===== config.mk =====
export PLATFORM = asap7
export DESIGN_NAME = sint_window_minmax_flat
export DESIGN_NICKNAME = d
export VERILOG_FILES = /design/src/rtl/sint_window_minmax_if.sv /design/src/rtl/sint_window_minmax.sv /design/src/flat_wrapper.sv
export SDC_FILE = /design/constraint.sdc
export NUM_CORES = 1
export LEC_CHECK = 0
export ABC_AREA = 1
export BUFFER_PORTS_ARGS = -buffer_cell BUFx2_ASAP7_75t_R
export CAP_MARGIN = 20
export CORE_MARGIN = 3
export CORE_UTILIZATION = 43
export CORNER = TC
export CTS_CLUSTER_DIAMETER = 20
export DETAILED_ROUTE_END_ITERATION = 16
export GPL_TIMING_DRIVEN = 0
export RECOVER_POWER = 25
export SLEW_MARGIN = 40
export SYNTH_ARGS = -nofsm -noshare
export SYNTH_HDL_FRONTEND = slang
export SYNTH_SLANG_ARGS = --single-unit

===== constraint.sdc =====
# times in ps, capacitances in fF
create_clock -name CLK -period 430 [get_ports CLK]
set_input_delay 21.5 -clock CLK [delete_from_list [all_inputs] [get_ports CLK]]
set_output_delay 21.5 -clock CLK [all_outputs]
set_load 10 [all_outputs]

===== src/rtl/sint_window_minmax_if.sv =====
// rtl/sint_window_minmax_if.sv - sample input and result output handshake bundle for sint_window_minmax
//
// Purpose: groups the sample input stream and the result output stream of
// sint_window_minmax so that one interface instance carries both.
// Signals:
//   I_data    signed sample (WIDTH bits, two's complement)
//   I_valid   sample valid
//   I_ready   block can accept a sample
//   O_min     signed minimum of the window
//   O_max     signed maximum of the window
//   O_min_idx 0-based position of the minimum within the window
//   O_max_idx 0-based position of the maximum within the window
//   O_valid   result beat valid
//   O_ready   downstream accepts the result
// Modports:
//   master  the producer of samples and consumer of results
//   slave   the min/max block itself
interface sint_window_minmax_if #(
  parameter int WIDTH = 3,
  parameter int IDXW  = 2
);
  logic [WIDTH-1:0] I_data;
  logic             I_valid;
  logic             I_ready;
  logic [WIDTH-1:0] O_min;
  logic [WIDTH-1:0] O_max;
  logic [IDXW-1:0]  O_min_idx;
  logic [IDXW-1:0]  O_max_idx;
  logic             O_valid;
  logic             O_ready;

  modport master (
    output I_data, I_valid, O_ready,
    input  I_ready, O_min, O_max, O_min_idx, O_max_idx, O_valid
  );

  modport slave (
    input  I_data, I_valid, O_ready,
    output I_ready, O_min, O_max, O_min_idx, O_max_idx, O_valid
  );
endinterface


===== src/rtl/sint_window_minmax.sv =====
// rtl/sint_window_minmax.sv - windowed signed min/max tracker with index reporting
//
// Purpose: consumes WINDOW signed samples from a valid/ready stream, tracks the
// signed minimum and maximum and their 0-based positions, then presents one
// result beat on a valid/ready output before starting the next window.
// Ports:
//   CLK    clock, all state updates on the rising edge
//   RESET  synchronous, active-high reset
//   bus    sint_window_minmax_if slave modport (sample input, result output)
module sint_window_minmax #(
  parameter int WIDTH  = 3,
  parameter int WINDOW = 4,
  parameter int IDXW   = 2
) (
  input logic                 CLK,
  input logic                 RESET,
  sint_window_minmax_if.slave bus
);

  typedef enum logic [1:0] {FIRST, ACCUM, HOLD} state_t;

  localparam logic [IDXW-1:0] LAST_IDX = IDXW'(WINDOW - 1);

  state_t                  state;
  logic [IDXW-1:0]         count;
  logic signed [WIDTH-1:0] trk_min, trk_max;
  logic [IDXW-1:0]         trk_min_idx, trk_max_idx;
  logic signed [WIDTH-1:0] nxt_min, nxt_max;
  logic [IDXW-1:0]         nxt_min_idx, nxt_max_idx;
  logic signed [WIDTH-1:0] sample;
  logic [WIDTH-1:0]        o_min, o_max;
  logic [IDXW-1:0]         o_min_idx, o_max_idx;
  logic                    o_valid;
  logic                    accept;
  logic                    last;

  // Ready is a function of state; RESET also gates it so nothing is offered
  // as accepted during the reset cycle.
  assign bus.I_ready = (state != HOLD) && !RESET;
  assign accept      = bus.I_valid && bus.I_ready;
  assign sample      = $signed(bus.I_data);
  // count is 0 in FIRST, so this also covers the WINDOW==1 case.
  assign last        = (count == LAST_IDX);

  // Tracker values including the sample being accepted this cycle.
  always_comb begin
    nxt_min     = trk_min;
    nxt_max     = trk_max;
    nxt_min_idx = trk_min_idx;
    nxt_max_idx = trk_max_idx;
    if (state == FIRST) begin
      nxt_min     = sample;
      nxt_max     = sample;
      nxt_min_idx = '0;
      nxt_max_idx = '0;
    end else begin
      // Strict less-than: ties keep the earlier value and index.
      if (sample < trk_min) begin
        nxt_min     = sample;
        nxt_min_idx = count;
      end
      if (trk_max < sample) begin
        nxt_max     = sample;
        nxt_max_idx = count;
      end
    end
  end

  always_ff @(posedge CLK) begin
    if (RESET) begin
      state       <= FIRST;
      count       <= '0;
      trk_min     <= '0;
      trk_max     <= '0;
      trk_min_idx <= '0;
      trk_max_idx <= '0;
      o_min       <= '0;
      o_max       <= '0;
      o_min_idx   <= '0;
      o_max_idx   <= '0;
      o_valid     <= 1'b0;
    end else begin
      case (state)
        FIRST, ACCUM: begin
          if (accept) begin
            trk_min     <= nxt_min;
            trk_max     <= nxt_max;
            trk_min_idx <= nxt_min_idx;
            trk_max_idx <= nxt_max_idx;
            if (last) begin
              // count stays at WINDOW-1 rather than wrapping.
              state     <= HOLD;
              o_min     <= nxt_min;
              o_max     <= nxt_max;
              o_min_idx <= nxt_min_idx;
              o_max_idx <= nxt_max_idx;
              o_valid   <= 1'b1;
            end else begin
              state <= ACCUM;
              count <= count + 1'b1;
            end
          end
        end
        HOLD: begin
          if (o_valid && bus.O_ready) begin
            state   <= FIRST;
            count   <= '0;
            o_valid <= 1'b0;
          end
        end
        default: state <= FIRST;
      endcase
    end
  end

  assign bus.O_min     = o_min;
  assign bus.O_max     = o_max;
  assign bus.O_min_idx = o_min_idx;
  assign bus.O_max_idx = o_max_idx;
  assign bus.O_valid   = o_valid;

endmodule


===== src/flat_wrapper.sv =====
// flat-port wrapper written by rule: the top's interface ports become plain ports
module sint_window_minmax_flat 
#(
  parameter int WIDTH  = 3,
  parameter int WINDOW = 4,
  parameter int IDXW   = 2
)
  (CLK, RESET, bus_I_data, bus_I_valid, bus_O_ready, bus_I_ready, bus_O_min, bus_O_max, bus_O_min_idx, bus_O_max_idx, bus_O_valid);
  sint_window_minmax_if #(.WIDTH(WIDTH), .IDXW(IDXW)) bus_i ();
  input logic CLK;
  input logic RESET;
  input wire logic [$bits(bus_i.I_data)-1:0] bus_I_data;
  input wire logic [$bits(bus_i.I_valid)-1:0] bus_I_valid;
  input wire logic [$bits(bus_i.O_ready)-1:0] bus_O_ready;
  output wire logic [$bits(bus_i.I_ready)-1:0] bus_I_ready;
  output wire logic [$bits(bus_i.O_min)-1:0] bus_O_min;
  output wire logic [$bits(bus_i.O_max)-1:0] bus_O_max;
  output wire logic [$bits(bus_i.O_min_idx)-1:0] bus_O_min_idx;
  output wire logic [$bits(bus_i.O_max_idx)-1:0] bus_O_max_idx;
  output wire logic [$bits(bus_i.O_valid)-1:0] bus_O_valid;
  assign bus_i.I_data = bus_I_data;
  assign bus_i.I_valid = bus_I_valid;
  assign bus_i.O_ready = bus_O_ready;
  assign bus_I_ready = bus_i.I_ready;
  assign bus_O_min = bus_i.O_min;
  assign bus_O_max = bus_i.O_max;
  assign bus_O_min_idx = bus_i.O_min_idx;
  assign bus_O_max_idx = bus_i.O_max_idx;
  assign bus_O_valid = bus_i.O_valid;
  sint_window_minmax #(.WIDTH(WIDTH), .WINDOW(WINDOW), .IDXW(IDXW)) u_core (.CLK(CLK), .RESET(RESET), .bus(bus_i));
endmodule

==> impl_metrics.tcl, run 1 <==
set metrics [dict create \
    status "finished clean" \
    post-dp-hpwl_microns 345.6 \
    cp_num_buf_inv 1 \
    cts-root-buf "BUFx2" \
    viasPerCell 5.712 \
    wl_microns 417 \
    hold_viol_final 0 \
    grt_pass1_vias 1412 \
    netlist_instances 173 \
    cts-htree-levels 1 \
    die_w_microns 13.16 \
    diodes 0 \
    grt_pass1_wl_microns 679 \
    critPathMaxFanout 6 \
    pwr-share-seq 0.541 \
    start_util 0.4579 \
    switching_power_mw 0.04362 \
    cts_buffer_depth 2 \
    max-vdd-ir-drop_v 0.001198 \
    final.period_utilization 0.5805 \
    hold_buffers 0 \
    layout-area-overhead-vs-synth_pct 13.24 \
    drv_slew 0 \
    period_needed_ps 249.6 \
    critPathSlowestCell "DFFHQNx1" \
    ios 19 \
    skew_ps 5.033 \
    final_cell_mix "26 x AOI21x1, 25 x DFFHQNx1, 24 x INVx1, 21 x BUFx2, 17 x OAI21x1" \
    maxCapViolations 0 \
    fin_util 0.5185 \
    yosysUniqueCellTypes 25 \
    rsz0062_at_grt "no" \
    fp.dieArea_sq_um 173.1 \
    vias 1388 \
    setup_viol 0 \
    grt_max_degree 14 \
    total_power_mw 0.1364 \
    p_comb_frac 0.237 \
    hp-class "in2reg" \
    switching_share 0.3197 \
    ys_seq_area_frac 0.3309 \
    syn-cell-area_sq_um 22.03 \
    grt.total_usage 0.02979 \
    synth_seq_cells 25 \
    dr_wl_m4_microns 38 \
    p_leak_nw 21.53 \
    synth_area_leaders "DFFHQNx1 33%, AOI21x1 14%, OAI21x1 9.0%" \
    clock_latency_ps 50 \
    first_pass_iters 3 \
    initialDrtViolationCount 39 \
    p_int_mw 0.09279 \
    ys_warn_count 1 \
    critical_path.top_delay_family "flip-flops" \
    cts_tree "done" \
    numCtsBuffers 3 \
    top_layer "M5" \
    core_sq_um 48.11 \
    synthAdderAreaFrac 0 \
    ant_nets 0 \
    path_cells "NOR2x1, NOR2x1, BUFx2" \
    path_common_cell "NOR2x1" \
    cp.required_ps 409 \
    path_clk_slew_ps 43 \
    rows 25 \
    layout_commonest_cell "AOI21x1" \
    drive_gt1_frac 0.2746 \
    wl_per_cell_microns 1.716 \
    synth_compound_area_frac 0.3369 \
    avgSynthCellArea_sq_um 0.1273 \
    power_density_nw_per_um2 5469 \
    post_cts_resized 0 \
    max_stage_delay_ps 87 \
    critPathKind "reg2out" \
    max_slew_margin 0.7841 \
    synthSimpleGateAreaFrac 0.2118 \
    clock.fmax_mhz 4006 \
    synth-xor-area-share 0 \
    syn_nets 180 \
    cts.sinks 25 \
    pwr-share-clk 0.222 \
    tns_ps 0 \
    drc 0 \
    max_slew.worst_pin.slew_ps 69.10 \
    wl_m2_microns 170 \
    yosysTopAreaCellShare 0.3309 \
    io_buffers 16 \
    end_kind "output port" \
    finalWeightedCongestion 0.4957 \
    start_kind "flip-flop" \
    gr-total-overflow 0 \
    nNetsFinal 201 \
    synth_comb_area_leader "compound AO/OA/AOI/OAI gates" \
    synth_top_area_cell "DFFHQNx1" \
    die_h_microns 13.16 \
    critPathArrivalTime_ps 228 \
    postCtsSetupBuffers 0 \
    dr_wl_m3_microns 194 \
]
-- logic make-up (layout without fill, tap and decap cells) --
logic type | count (synthesis) | count (layout)
AOI/OAI and AO/OA | 67 | 67
buffers and inverters | 37 | 57
DFF | 25 | 25
and+or+nand+nor | 44 | 44
-- Yosys cell counts, drive strengths merged --
library cell / number
OAI21: 17
NOR2: 14
AO21: 12
NAND3: 4
AND2: 4
AOI21: 26
AND3: 2
BUF: 10
OA211: 1
AOI211: 1
INV: 27
OAI22: 1
NAND2: 20
DFFHQN: 25
OA21: 9
-- worst reg2reg max path, delay by kind of cell (launching register included) --
kind	cells	stage delay [ps]
buf+inv	2	34
flops	1	87
compound gates	3	66
simple gates	1	33
-- layout make-up --
class,count,area [sq um]
fillers,285,23.17
multi-input cells,111,12.09
flip-flops and latches,25,7.290
well taps,50,1.458
plain buffers,10,1.327
inverters,27,1.327
repair buffers,16,1.166
clock buffers,4,0.2916
-- flip-flops by register name (all words and copies together), names as in the netlist --
name / count
u_core.bus.O_max: 3
u_core.trk_min: 3
u_core.trk_max: 3
u_core.bus.O_max_idx: 2
u_core.bus.O_valid: 1
u_core.trk_min_idx: 2
u_core.state: 2
u_core.count: 2
u_core.trk_max_idx: 2
u_core.bus.O_min_idx: 2
u_core.bus.O_min: 3
-- worst paths after layout --
path              cells past startpoint           startpoint  slack, ps                  end
setup reg to reg                      6      u_core.state[1]        204  u_core.bus.O_max[2]
hold reg to reg                       3  u_core.bus.O_max[0]         65  u_core.bus.O_max[0]
hold / removal                        3                RESET          2    u_core.trk_max[0]
setup / recovery                      3      u_core.state[1]        180          bus_I_ready
-- layer usage --
layer	track usage	up-vias
M1	-	597
M7	0	-
M4	0.01664	12
M5	0.009371	0
M2	0.06092	734
M3	0.05765	45
M6	0	0
-- stage by stage --
| step | cells | hold WS [ps] | setup slack, ps | area [sq um] |
|---|---|---|---|---|
| floorplan | 173 | 30.73 | 208.9 | 22.03 |
| global placement | 239 | 63.55 | 206.7 | 24.65 |
| global route | 243 | 1.590 | 172.0 | 24.95 |
| detailed placement | 239 | 64.46 | 206.9 | 24.65 |
| finish | 243 | 1.845 | 180.4 | 24.95 |
| CTS | 243 | 1.653 | 180.2 | 24.95 |
-- power groups by stage --
| stage | clock network (mW) | logic, mW | registers (mW) |
|---|---|---|---|
| after global routing | 0.0319 | 0.0339 | 0.0741 |
| after detailed placement | 0 | 0.0325 | 0.0770 |
| after global placement | 0 | 0.0320 | 0.0769 |
| final | 0.0303 | 0.0324 | 0.0738 |
| after CTS | 0.0303 | 0.0326 | 0.0738 |
| after floorplan | 0 | 0.0286 | 0.0766 |
(Power assumes the default switching activity.)
==> run 2: changes to the inputs <==
Clock period 430 ps to 250 ps, I/O delays scaled along.
==> impl_metrics.tcl, run 2 (synthesis gave the netlist of run 1 again) <==
set metrics [dict create \
    rr_endpoint "u_core.bus.O_max[2]" \
    path_cells "NOR2x1, NOR2x1, BUFx2" \
    r2r_start "u_core.state[1]" \
    ant_nets 0 \
    skew_ps 5.163 \
    nNetsFinal 203 \
    path_clk_slew_ps 43 \
    p_comb_frac 0.239 \
    status "finished clean" \
    clock_latency_ps 50 \
    max_slew.worst_pin.slew_ps 69.10 \
    final_cells 245 \
    layout_commonest_cell "AOI21x1" \
    final.period_utilization 0.9624 \
    ios 19 \
    cp.required_ps 238 \
    grt_pass1_vias 1420 \
    critPathMaxFanout 6 \
    grt_max_degree 14 \
    fp.dieArea_sq_um 173.1 \
    drc 0 \
    wl_microns 416 \
    worstHoldEndpoint "u_core.state[1]" \
    ff2ff_path_depth 6 \
    first_pass_iters 3 \
    cts.sinks 25 \
    gr-total-overflow 0 \
    diodes 0 \
    power_density_nw_per_um2 9365 \
    cp_num_buf_inv 1 \
    layout-area-overhead-vs-synth_pct 13.90 \
    ff2ff_setup_slack_ps 25 \
    die_h_microns 13.16 \
    grt.total_usage 0.02986 \
    rsz0062_at_grt "no" \
    core_sq_um 48.11 \
    critPathKind "reg2out" \
    finalInstanceArea_sq_um 25.09 \
    viasPerCell 5.600 \
    setup_viol 0 \
    hp-class "in2reg" \
    start_util 0.4579 \
    wl_per_cell_microns 1.698 \
    drive_gt1_frac 0.2821 \
    final.setup.worst_slack_ps 9.400 \
    die_w_microns 13.16 \
    pwr-share-clk 0.221 \
    critPathSlowestCell "DFFHQNx1" \
    place_inst 239 \
    path_common_cell "NOR2x1" \
    placed_area_sq_um 24.65 \
    final_cell_mix "26 x AOI21x1, 25 x DFFHQNx1, 24 x INVx1, 23 x BUFx2, 17 x OAI21x1" \
    grt_pass1_wl_microns 682 \
    rows 25 \
    numCtsBuffers 3 \
    vias 1372 \
    hp-start "bus_O_ready" \
    holdPathStages 4 \
    cts_buffer_depth 2 \
    critPathArrivalTime_ps 228 \
    switching_power_mw 0.07498 \
    switching_share 0.3191 \
    cts_tree "done" \
    pre_cts_ws_ps 26.87 \
    io_buffers 16 \
    hold_viol_final 0 \
    max-vdd-ir-drop_v 0.002060 \
    start_kind "flip-flop" \
    initialDrtViolationCount 39 \
    end_kind "output port" \
    post-dp-hpwl_microns 345.6 \
    period_needed_ps 240.6 \
    cts-htree-levels 1 \
    finalWeightedCongestion 0.4957 \
    critical_path.top_delay_family "flip-flops" \
    clock.fmax_mhz 4156 \
    max_stage_delay_ps 87 \
    cts-root-buf "BUFx2" \
    pwr-share-seq 0.540 \
    p_leak_nw 21.67 \
    p_int_mw 0.1600 \
    max_slew_margin 0.7841 \
    drv_slew 0 \
    maxCapViolations 0 \
    tns_ps 0 \
]
-- run 2: cell count changes in the layout (fill, tap and decap cells not counted), sizes merged --
cell and change:
BUF +2
-- run 2: cell type report --
cell class	instances	area, sq um
buffer	10	1.327
clock buffer	4	0.2916
fill	285	23.02
inverter	27	1.327
multi-input combinational	111	12.09
sequential	25	7.290
tap	50	1.458
timing repair buffer	18	1.312
-- run 2: metal layers --
metal,share of wire,wire length (microns),global-route usage,vias up
M6,0,0,0,0
M2,0.41,170,0.06092,712
M1,-,-,-,601
M5,0.034,14,0.009371,0
M4,0.091,38,0.01664,12
M3,0.46,192,0.05799,47
M7,0,0,0,-
-- run 2: worst max path at each step --
| stage | start | to | slack, ps | cells past startpoint |
|---|---|---|---|---|
| after floorplan | u_core.bus.O_valid | u_core.count[1] | 29 | 4 |
| after global placement | u_core.state[1] | u_core.bus.O_max[2] | 27 | 6 |
| after detailed placement | u_core.state[1] | u_core.bus.O_max[2] | 27 | 6 |
| after CTS | u_core.state[1] | bus_I_ready | 9 | 3 |
| after global routing | u_core.state[1] | bus_I_ready | 1 | 3 |
| final | u_core.state[1] | bus_I_ready | 9 | 3 |
-- run 2: power by group through the flow --
stage	clock (mW)	sequential [mW]	combinational [mW]
2_1_floorplan	0	0.132	0.0492
3_3_place_gp	0	0.132	0.0551
3_5_place_dp	0	0.132	0.0559
4_1_cts	0.0522	0.127	0.0566
5_1_grt	0.0549	0.127	0.0589
6_report	0.0519	0.127	0.0562
-- run 2: worst reg2reg max path: stages, from the launching register on --
cell      delay, ps
DFFHQNx1         87
AND2x4           33
BUFx12f          21
INVx8            13
AO21x1           28
AOI21x1          15
OA21x2           23
-- run 2: through the flow --
| stage | power, mW | hold slack [ps] | util |
|---|---|---|---|
| global route | 0.2412 | 6.864 | 0.5215 |
| floorplan | 0.1809 | 21.73 | - |
| global placement | 0.1873 | 54.55 | 0.5124 |
| finish | 0.2350 | 7.826 | 0.5215 |
| detailed placement | 0.1883 | 55.46 | 0.5124 |
| CTS | 0.2358 | 7.234 | 0.5215 |
-- run 2: timing repair --
action	4_1_cts	5_1_grt
setup buffers	0	0
endpoints found under the hold margin	7	0
hold buffers	2	0
endpoints found under the setup margin	0	0
resized for setup	0	0
